File: config.mk
export PLATFORM = ihp-sg13g2
export DESIGN_NAME = id_ex_stage_buf_flat
export DESIGN_NICKNAME = d
export VERILOG_FILES = /design/src/rtl/id_ex_stage_buf_if.sv /design/src/rtl/id_ex_stage_buf.sv /design/src/flat_wrapper.sv
export SDC_FILE = /design/constraint.sdc
export NUM_CORES = 1
export LEC_CHECK = 0
export ABC_AREA = 1
export BUFFER_PORTS_ARGS = -buffer_cell sg13g2_buf_2
export CAP_MARGIN = 0
export CORE_ASPECT_RATIO = 1.1
export CORE_MARGIN = 25
export CORE_UTILIZATION = 45
export DETAILED_ROUTE_END_ITERATION = 10
export GPL_TIMING_DRIVEN = 0
export PLACE_DENSITY = 0.8
export SKIP_CTS_REPAIR_TIMING = 1
export SLEW_MARGIN = 20
export SYNTH_ARGS = -nofsm -noshare
export SYNTH_HDL_FRONTEND = slang
export SYNTH_SLANG_ARGS = --single-unit
export TNS_END_PERCENT = 5
File: constraint.sdc
create_clock -name clock -period 1.7 [get_ports clock]
set_input_delay 0.34 -clock clock [delete_from_list [all_inputs] [get_ports clock]]
set_output_delay 0.34 -clock clock [all_outputs]
set_load 0.02 [all_outputs]
File: src/rtl/id_ex_stage_buf_if.sv
// Decode-to-execute link: valid/ready input side carrying the raw instruction,
// valid/ready output side carrying the extracted register fields.
interface id_ex_stage_buf_if #(
  parameter int DATA_W = 192,
  parameter int PC_W   = 32,
  parameter int CTRL_W = 11
);
  logic              in_valid;
  logic              in_ready;
  logic [DATA_W-1:0] in_data;
  logic [PC_W-1:0]   in_pc;
  logic [CTRL_W-1:0] in_ctrl;
  logic [31:0]       in_instr;

  logic              out_valid;
  logic              out_ready;
  logic [DATA_W-1:0] out_data;
  logic [PC_W-1:0]   out_pc;
  logic [CTRL_W-1:0] out_ctrl;
  logic [4:0]        out_rs1;
  logic [4:0]        out_rs2;
  logic [4:0]        out_rd;

  modport master (
    output in_valid, in_data, in_pc, in_ctrl, in_instr, out_ready,
    input  in_ready, out_valid, out_data, out_pc, out_ctrl, out_rs1, out_rs2, out_rd
  );

  modport slave (
    input  in_valid, in_data, in_pc, in_ctrl, in_instr, out_ready,
    output in_ready, out_valid, out_data, out_pc, out_ctrl, out_rs1, out_rs2, out_rd
  );
endinterface

File: src/rtl/id_ex_stage_buf.sv
// ID/EX stage buffer, 1-cycle latency, valid/ready backpressure; flush inserts a bubble.
// ID_EX_SKID_EN builds a 2-entry skid FSM so in_ready is purely registered.
module id_ex_stage_buf #(
  parameter int DATA_W = 192,
  parameter int PC_W   = 32,
  parameter int CTRL_W = 11,
  parameter int CNT_W  = 16
) (
  input  logic             clock,
  input  logic             reset,
  input  logic             flush,
  id_ex_stage_buf_if.slave bus,
  output logic [CNT_W-1:0] bubble_cnt
);

  typedef struct packed {
    logic [DATA_W-1:0] data;
    logic [PC_W-1:0]   pc;
    logic [CTRL_W-1:0] ctrl;
    logic [4:0]        rs1;
    logic [4:0]        rs2;
    logic [4:0]        rd;
  } entry_t;

  localparam logic [CNT_W-1:0] CNT_ONE = {{(CNT_W-1){1'b0}}, 1'b1};
  localparam logic [CNT_W-1:0] CNT_MAX = {CNT_W{1'b1}};

  entry_t           w_in_entry;
  entry_t           w_out_entry;
  entry_t           r_head;
  logic             r_head_vld;
  logic             w_in_ready;
  logic             w_in_fire;
  logic             w_out_fire;
  logic             w_unused_instr;
  logic [CNT_W-1:0] r_bubble_cnt;

  // Only the register specifiers are kept; the rest of the instruction is dropped.
  assign w_in_entry = {bus.in_data, bus.in_pc, bus.in_ctrl,
                       bus.in_instr[19:15], bus.in_instr[24:20], bus.in_instr[11:7]};
  assign w_unused_instr = ^{bus.in_instr[31:25], bus.in_instr[14:12], bus.in_instr[6:0]};

  assign w_in_fire  = bus.in_valid & w_in_ready;
  assign w_out_fire = r_head_vld & bus.out_ready;

`ifdef ID_EX_SKID_EN
  typedef enum logic [1:0] {S_EMPTY, S_ONE, S_TWO} state_t;

  state_t r_state;
  entry_t r_skid;

  always_ff @(posedge clock) begin
    if (reset || flush) begin
      r_state    <= S_EMPTY;
      r_head_vld <= 1'b0;
      r_head     <= '0;
      r_skid     <= '0;
    end else begin
      case (r_state)
        S_EMPTY: begin
          if (w_in_fire) begin
            r_head     <= w_in_entry;
            r_head_vld <= 1'b1;
            r_state    <= S_ONE;
          end
        end
        S_ONE: begin
          if (w_in_fire && w_out_fire) begin
            r_head <= w_in_entry;
          end else if (w_in_fire) begin
            r_skid  <= w_in_entry;
            r_state <= S_TWO;
          end else if (w_out_fire) begin
            r_head     <= '0;
            r_head_vld <= 1'b0;
            r_state    <= S_EMPTY;
          end
        end
        S_TWO: begin
          // in_ready is low here, so only a drain can happen
          if (w_out_fire) begin
            r_head  <= r_skid;
            r_skid  <= '0;
            r_state <= S_ONE;
          end
        end
        default: begin
          r_state    <= S_EMPTY;
          r_head_vld <= 1'b0;
          r_head     <= '0;
          r_skid     <= '0;
        end
      endcase
    end
  end

  assign w_in_ready = !reset && (r_state != S_TWO);
`else
  always_ff @(posedge clock) begin
    if (reset || flush) begin
      r_head_vld <= 1'b0;
      r_head     <= '0;
    end else if (w_in_fire) begin
      r_head     <= w_in_entry;
      r_head_vld <= 1'b1;
    end else if (w_out_fire) begin
      r_head     <= '0;
      r_head_vld <= 1'b0;
    end
  end

  assign w_in_ready = !reset && (!r_head_vld || bus.out_ready);
`endif

  // Saturating bubble counter; survives flush, cleared only by reset.
  always_ff @(posedge clock) begin
    if (reset) begin
      r_bubble_cnt <= '0;
    end else if (!r_head_vld && bus.out_ready && (r_bubble_cnt != CNT_MAX)) begin
      r_bubble_cnt <= r_bubble_cnt + CNT_ONE;
    end
  end

  // Invalid head presents an all-zero (NOP) bundle downstream.
  assign w_out_entry = r_head_vld ? r_head : '0;

  assign bus.in_ready  = w_in_ready;
  assign bus.out_valid = r_head_vld;
  assign bus.out_data  = w_out_entry.data;
  assign bus.out_pc    = w_out_entry.pc;
  assign bus.out_ctrl  = w_out_entry.ctrl;
  assign bus.out_rs1   = w_out_entry.rs1;
  assign bus.out_rs2   = w_out_entry.rs2;
  assign bus.out_rd    = w_out_entry.rd;
  assign bubble_cnt    = r_bubble_cnt;

endmodule

File: src/flat_wrapper.sv
// flat-port wrapper written by rule: the top's interface ports become plain ports
module id_ex_stage_buf_flat 
#(
  parameter int DATA_W = 192,
  parameter int PC_W   = 32,
  parameter int CTRL_W = 11,
  parameter int CNT_W  = 16
)
  (clock, reset, flush, bubble_cnt, bus_in_valid, bus_in_data, bus_in_pc, bus_in_ctrl, bus_in_instr, bus_out_ready, bus_in_ready, bus_out_valid, bus_out_data, bus_out_pc, bus_out_ctrl, bus_out_rs1, bus_out_rs2, bus_out_rd);
  id_ex_stage_buf_if #(.DATA_W(DATA_W), .PC_W(PC_W), .CTRL_W(CTRL_W)) bus_i ();
  input  logic clock;
  input  logic reset;
  input  logic flush;
  output logic [CNT_W-1:0] bubble_cnt;
  input wire logic [$bits(bus_i.in_valid)-1:0] bus_in_valid;
  input wire logic [$bits(bus_i.in_data)-1:0] bus_in_data;
  input wire logic [$bits(bus_i.in_pc)-1:0] bus_in_pc;
  input wire logic [$bits(bus_i.in_ctrl)-1:0] bus_in_ctrl;
  input wire logic [$bits(bus_i.in_instr)-1:0] bus_in_instr;
  input wire logic [$bits(bus_i.out_ready)-1:0] bus_out_ready;
  output wire logic [$bits(bus_i.in_ready)-1:0] bus_in_ready;
  output wire logic [$bits(bus_i.out_valid)-1:0] bus_out_valid;
  output wire logic [$bits(bus_i.out_data)-1:0] bus_out_data;
  output wire logic [$bits(bus_i.out_pc)-1:0] bus_out_pc;
  output wire logic [$bits(bus_i.out_ctrl)-1:0] bus_out_ctrl;
  output wire logic [$bits(bus_i.out_rs1)-1:0] bus_out_rs1;
  output wire logic [$bits(bus_i.out_rs2)-1:0] bus_out_rs2;
  output wire logic [$bits(bus_i.out_rd)-1:0] bus_out_rd;
  assign bus_i.in_valid = bus_in_valid;
  assign bus_i.in_data = bus_in_data;
  assign bus_i.in_pc = bus_in_pc;
  assign bus_i.in_ctrl = bus_in_ctrl;
  assign bus_i.in_instr = bus_in_instr;
  assign bus_i.out_ready = bus_out_ready;
  assign bus_in_ready = bus_i.in_ready;
  assign bus_out_valid = bus_i.out_valid;
  assign bus_out_data = bus_i.out_data;
  assign bus_out_pc = bus_i.out_pc;
  assign bus_out_ctrl = bus_i.out_ctrl;
  assign bus_out_rs1 = bus_i.out_rs1;
  assign bus_out_rs2 = bus_i.out_rs2;
  assign bus_out_rd = bus_i.out_rd;
  id_ex_stage_buf #(.DATA_W(DATA_W), .PC_W(PC_W), .CTRL_W(CTRL_W), .CNT_W(CNT_W)) u_core (.clock(clock), .reset(reset), .flush(flush), .bus(bus_i), .bubble_cnt(bubble_cnt));
endmodule
==> flow_summary.toml, run 1 <==
[logic_synthesis]
avgSynthCellArea_um2 = 15.18
synthesis.area_um2 = 22680
synth-compound-area-share_pct = 12.41
yosysWarnings = 1
synth_comb_area_leader = "simple AND/OR/NAND/NOR gates"
yosys.area_share.simple_pct = 18.80
ys_types = 22
syn_inst = 1494
seq_area_frac_synth_pct = 57.69
muxShareOfSynthArea_pct = 0
ys_ff_latch = 267
synthXorXnorAreaFrac_pct = 0.7042

[cells_and_area]
fillers = 2417
final_common_cell = "buf_2"
final_util_pct = 66.56
final_cell_mix = "555 x buf_2, 268 x nand2_1, 267 x tiehi, 263 x dfrbpq_1"
area_delta_synth_final_pct = 44.54
drive_gt1_share_pct = 27.03
layout.cells.non_filler = 2460
fin_area_um2 = 32780
n_antenna_cell = 0
nNetsFinal = 2727

[setup_path]
worstPathArrival_ns = 2.18
cp-end-kind = "flop"
cp_max_fo = 8
reg2reg_slack_ns = -0.30
worstSetupPathType = "flop to flop"
startpoint_type = "flop"
worstPathRequired_ns = 1.89

[die]
die_h_um = 285.5
die_w_um = 264.1
dieArea_um2 = 75380
core.rowCount = 61
n_tap_cell = 0
ios = 540
initial_core_util_pct = 46.05
core_area_um2 = 49250

[clocking]
numCtsBuffers = 43
insertion_delay_ns = 0.31
clkTransAtPathRegs_ns = 0.03
cts_tree = "done"
root_buffer = "buf_8"
h-tree-depth = 3
clock_path_buffers = 3
cts_sinks = 267

[pwr]
irDropWorstVdd_v = 0.01470
p_leak_nw = 1239
power_density_nw_per_um2 = 474.8
power.total_mw = 15.57

[placed_design]
post_dp_cell_area_um2 = 30170
place_congestion = 0.6508
dp_hpwl_um = 57730
dp.cells = 2394
port-buffer-count = 521

[timing]
fin_crit_sh_pct = 117.4
report.final.slew_viol_count = 0
skew_ns = 0.007872
rsz0062_at_grt = "true"
slew_headroom_pct = 89.01
setup_viol = 18
max_freq_mhz = 500.8
final.min_clock_period_ns = 1.997
timing_hold_violations_final = 0
worst_slew_pin_slew_ns = 0.2755
drv_fanout = 0
final.setup.worst_slack_ns = -0.2966

[global_routing]
antenna_found_initial = 0
grt_pass1_wl_um = 98370
grt_max_degree = 9
grt_pass1_vias = 12850
overflow = 0
grt.total_usage_pct = 11.61

[detailed_routing]
first_iter_violations = 979
drc = 0
dr.pass1.iters = 4
routedWlPerCell_um = 28.58
routed_wl_um = 70310
vias = 13140
post_drt_via_cell_ratio = 5.340
ant_nets = 0

[outcome]
failed_checks = "setup timing"
status = "finished, violations left"

[hold_path]
hp-class = "input pin to flop"

[run]
drv_cap = 0
[flip-flops by register name (all words and copies together), names as in the netlist]
name,flops
u_core.bubble_cnt,16
u_core.r_head,250
u_core.bus.out_valid,1
[path summary, 6_finish.rpt]
kind	endpoint	cells after the start	startpoint
max reg2reg	u_core.bubble_cnt[8]	14	u_core.bubble_cnt[0]
min	u_core.r_head[9]	3	bus_in_instr[24]
min reg2reg	u_core.bubble_cnt[3]	2	u_core.bubble_cnt[3]
max	u_core.bubble_cnt[8]	14	u_core.bubble_cnt[0]
[report_power, final]
group	internal, mW	switching, mW	total, mW
Combinational	0.414	0.584	0.999
Sequential	8.69	0.0549	8.74
Clock	3.88	1.95	5.83
[layout make-up]
type	instances	area, µm²	area share, %
Buffer	116	919.9	2.806
Clock buffer	50	2072	6.320
Inverter	264	1452	4.427
Multi-Input combinational cell	844	7279	22.20
Sequential cell	267	13090	39.92
Tie cell	267	1938	5.911
Timing Repair Buffer	652	6037	18.41
[metal layers]
metal   GRT usage, %  vias to the layer above  wire, µm
Metal5             0                        -        51
Metal1             -                     6618         -
Metal2         28.70                     6026     35450
Metal4        0.6261                        9      3707
Metal3         18.24                      483     31090
[cell families (layout without fill, tap and decap cells)]
| kind of cell | Yosys count | in the layout |
|---|---|---|
| xor+xnor | 11 | 11 |
| compound gates | 261 | 261 |
| simple gates | 572 | 572 |
| flops | 267 | 267 |
| other cells | 1 | 267 |
| buf+inv | 382 | 1082 |
[critical path, stage by stage, from the launching register on]
cell,delay [ns]
dfrbpq_2,0.19
nand2_2,0.08
nor3_2,0.15
nand4_1,0.17
buf_2,0.13
nor3_2,0.14
nand4_1,0.30
nor3_2,0.19
nand3_1,0.12
buf_4,0.10
buf_8,0.08
buf_16,0.07
nand3_1,0.04
nand2_1,0.07
nor2_2,0.06
[stage by stage]
stage / hold WS [ns] / setup WS (ns) / TNS (ns)
2_1_floorplan: 0.2895 / 0.001740 / 0
3_3_place_gp: 0.2979 / -0.4655 / -84.95
6_report: 0.2282 / -0.2966 / -3.844
4_1_cts: 0.1966 / -0.8446 / -238.58
3_5_place_dp: 0.3032 / -0.8239 / -163.24
5_1_grt: 0.1900 / -0.3821 / -16.80
[cell usage after synthesis]
master / count / area, µm²
tiehi: 1 / 7.258
a22oi_1: 251 / 2723
o21ai_1: 3 / 27.22
nor2_2: 9 / 97.98
buf_1: 114 / 827.4
buf_4: 1 / 14.52
nand2b_1: 3 / 27.22
nor3_2: 3 / 48.99
inv_8: 1 / 18.14
dfrbpq_1: 267 / 13080
nand3_1: 16 / 145.2
inv_2: 1 / 7.258
buf_8: 2 / 47.17
nor3_1: 1 / 9.072
xnor2_1: 11 / 159.7
buf_2: 1 / 9.072
nand4_1: 2 / 21.77
nor2_1: 266 / 1931
nand2_2: 2 / 21.77
nand2_1: 270 / 1960
a21oi_1: 7 / 63.50
inv_1: 262 / 1426
Power figures use the tool's default switching activity.
==> run 2, diff against run 1 <==
Settings changed: ABC_AREA 1 to not set, PLACE_DENSITY 0.8 to 0.81.
==> run 2 against run 1 <==
The flow now finishes without violations. Worst setup slack better by 0.38 ns. Utilization grew 0.46 points. Sequential share of layout area up 1.2 points. Critical endpoint is now bus_out_data[190].
==> flow_summary.toml, run 2 <==
[outcome]
status = "completed"

[timing]
drv_fanout = 0
max_freq_mhz = 620.3
skew_ns = 0.01004
report.final.slew_viol_count = 0
slew_headroom_pct = 87.43
final.min_clock_period_ns = 1.612
fin_crit_sh_pct = 94.83
setup_viol = 0
worst_slew_pin_slew_ns = 0.3153
timing_hold_violations_final = 0
fin_hold_ws_ns = 0.2248

[setup_path]
reg2reg_slack_ns = 0.17
path_delay_family = "buffers and inverters"
startpoint_type = "flop"
worstSetupStartpoint = "u_core.bus.out_valid"
worstPathCellList = "buf_8 > buf_8 > buf_8 > buf_8 > buf_1 > buf_4 > and2_1 > buf_2"
crit_path_top_delay_cell = "dfrbpq_2"
cp_max_fo = 8
crit_path_frequent_cell = "buf_8"
worstSetupPathType = "flop to output port"
worstPathRequired_ns = 1.36
critPathMaxStageDelay_ns = 0.21
reg2reg_depth = 9
worstPathArrival_ns = 1.27
path_buf_inv = 7
reg2reg_to = "u_core.r_head[198]"
cp-end-kind = "output port"
r2r-start = "u_core.bus.out_valid"

[hold_path]
worstHoldPathCells = 3
hp-class = "input pin to flop"
hp-start = "bus_in_data[146]"
min_delay_worst_endpoint = "u_core.r_head[204]"

[die]
core.rowCount = 60
initial_core_util_pct = 46.01
die_w_um = 260.0
dieArea_um2 = 73080
n_tap_cell = 0
core_area_um2 = 47460
die_h_um = 281.0
ios = 540

[detailed_routing]
first_iter_violations = 818
ant_nets = 0
dr.pass1.iters = 5
drc = 0
dr_wl_metal4_um = 3603
routedWlPerCell_um = 31.78
routed_wl_um = 69410
post_drt_via_cell_ratio = 5.660
wl_metal2_um = 36580
wl_metal3_um = 29220
vias = 12360
highest_layer = "Metal5"

[logic_synthesis]
seq_area_frac_synth_pct = 59.92
yosys.area_share.simple_pct = 21.63
ys_ff_latch = 267
synth.area.top_cells = "dfrbpq_1 60%, a22oi_1 12%, and2_1 10%"
synth.largest_area_cell = "dfrbpq_1"
avgSynthCellArea_um2 = 17.67
yosysMostFrequentCell = "dfrbpq_1"
ys_types = 27
syn_inst = 1236
synth_comb_area_leader = "simple AND/OR/NAND/NOR gates"
synthesis.area_um2 = 21840
muxShareOfSynthArea_pct = 0.1662
ys.flop_type = "dfrbpq_1"
synthXorXnorAreaFrac_pct = 0
yosysWarnings = 1
synth-compound-area-share_pct = 13.31
synth_commonest_cells = "267 x dfrbpq_1, 260 x nor2_1, 250 x a22oi_1, 250 x and2_1, 74 x buf_1"
synth_top_area_share_pct = 59.92

[placed_design]
place_congestion = 0.6098
dp_hpwl_um = 57490
port-buffer-count = 521

[pwr]
irDropWorstVdd_v = 0.007683
comb_power_share_pct = 6.1
swShare_pct = 16.18
p_int_mw = 12.94
p_leak_nw = 1197
power_density_nw_per_um2 = 485.3
p_switching_mw = 2.499
pwr-share-clk_pct = 37.5
seq_power_share_pct = 56.5

[clocking]
cts_tree = "done"
clock_path_buffers = 3
h-tree-depth = 3
root_buffer = "buf_8"
cts_sinks = 267
insertion_delay_ns = 0.31
numCtsBuffers = 43
clkTransAtPathRegs_ns = 0.03

[cells_and_area]
top_register = "u_core.r_head"
largest_register_ffs = 250
final_util_pct = 67.03
nNetsFinal = 2451
area_delta_synth_final_pct = 45.68
final_cell_mix = "579 x buf_2, 267 x tiehi, 266 x dfrbpq_1, 260 x nor2_1, 250 x a22oi_1"
fillers = 2344
drive_gt1_share_pct = 30.63
final_common_cell = "buf_2"
n_antenna_cell = 0

[global_routing]
grt_pass1_wl_um = 97870
grt.total_usage_pct = 11.85
overflow = 0
grt_max_degree = 9
antenna_found_initial = 0
grt_pass1_vias = 12310

[run]
drv_cap = 0
-- run 2: changes by cell type after synthesis, sizes merged, moves of 3 or more --
cell	change
inv	-255
nor2b	+5
xnor2	-11
nand2	-268
a221oi	+4
and2	+250
and4	+4
nand4	+5
o21ai	+6
or4	+3
nor2	-15
buf	+7
nand3	-3
-- run 2: area by class of cell --
| type | instances | area (µm²) | area share (%) |
|---|---|---|---|
| multi-input cells | 834 | 7680 | 24.14 |
| repair buffers | 633 | 5900 | 18.55 |
| plain buffers | 124 | 1092 | 3.433 |
| flip-flops and latches | 267 | 13080 | 41.12 |
| clock buffers | 50 | 2072 | 6.513 |
| inverters | 9 | 48.99 | 0.1540 |
| tie cells | 267 | 1938 | 6.091 |
-- run 2: worst register-to-register path, delay by kind of cell (launching register included) --
| kind | cells | stage delay [ns] |
|---|---|---|
| flops | 1 | 0.21 |
| simple gates | 3 | 0.27 |
| compound gates | 1 | 0.12 |
| buf+inv | 5 | 0.78 |
-- run 2: metrics by stage --
stage,worst slack [ns],std cells,power [mW],TNS (ns),area (µm²)
floorplan,0.4571,1502,9.207,0,23770
global placement,0.07742,2023,9.554,0,28500
detailed placement,-0.4780,2135,9.650,-77.03,29310
CTS,-0.6140,2185,15.40,-95.52,31380
global route,-0.006315,2184,15.77,-0.006315,31810
finish,0.08786,2184,15.44,0,31810
-- run 2: per-layer routing --
layer | track usage, % | vias up
Metal1 | - | 6098
Metal2 | 30.29 | 5823
Metal3 | 17.72 | 439
Metal4 | 0.7555 | 2
Metal5 | 0 | -
-- run 2: worst max path at each step --
stage,end,slack [ns],cells past startpoint
2_1_floorplan,u_core.bubble_cnt[11],0.46,6
3_3_place_gp,bus_out_data[148],0.08,5
3_5_place_dp,u_core.r_head[24],-0.48,11
4_1_cts,bus_out_data[111],-0.61,8
5_1_grt,bus_out_data[154],-0.006,8
6_report,bus_out_data[190],0.09,8
-- run 2: cell families (layout without fill, tap and decap cells) --
group	after synthesis	in the layout
other cells	1	267
mux	2	2
simple gates	563	563
compound gates	269	269
flops	267	267
buf+inv	134	816
-- run 2: power groups by stage --
stage	sequential, mW	combinational, mW	clock [mW]
detailed placement	8.78	0.866	0
global route	8.72	1.02	6.03
CTS	8.72	0.875	5.81
finish	8.72	0.935	5.79
floorplan	8.77	0.435	0
global placement	8.78	0.775	0
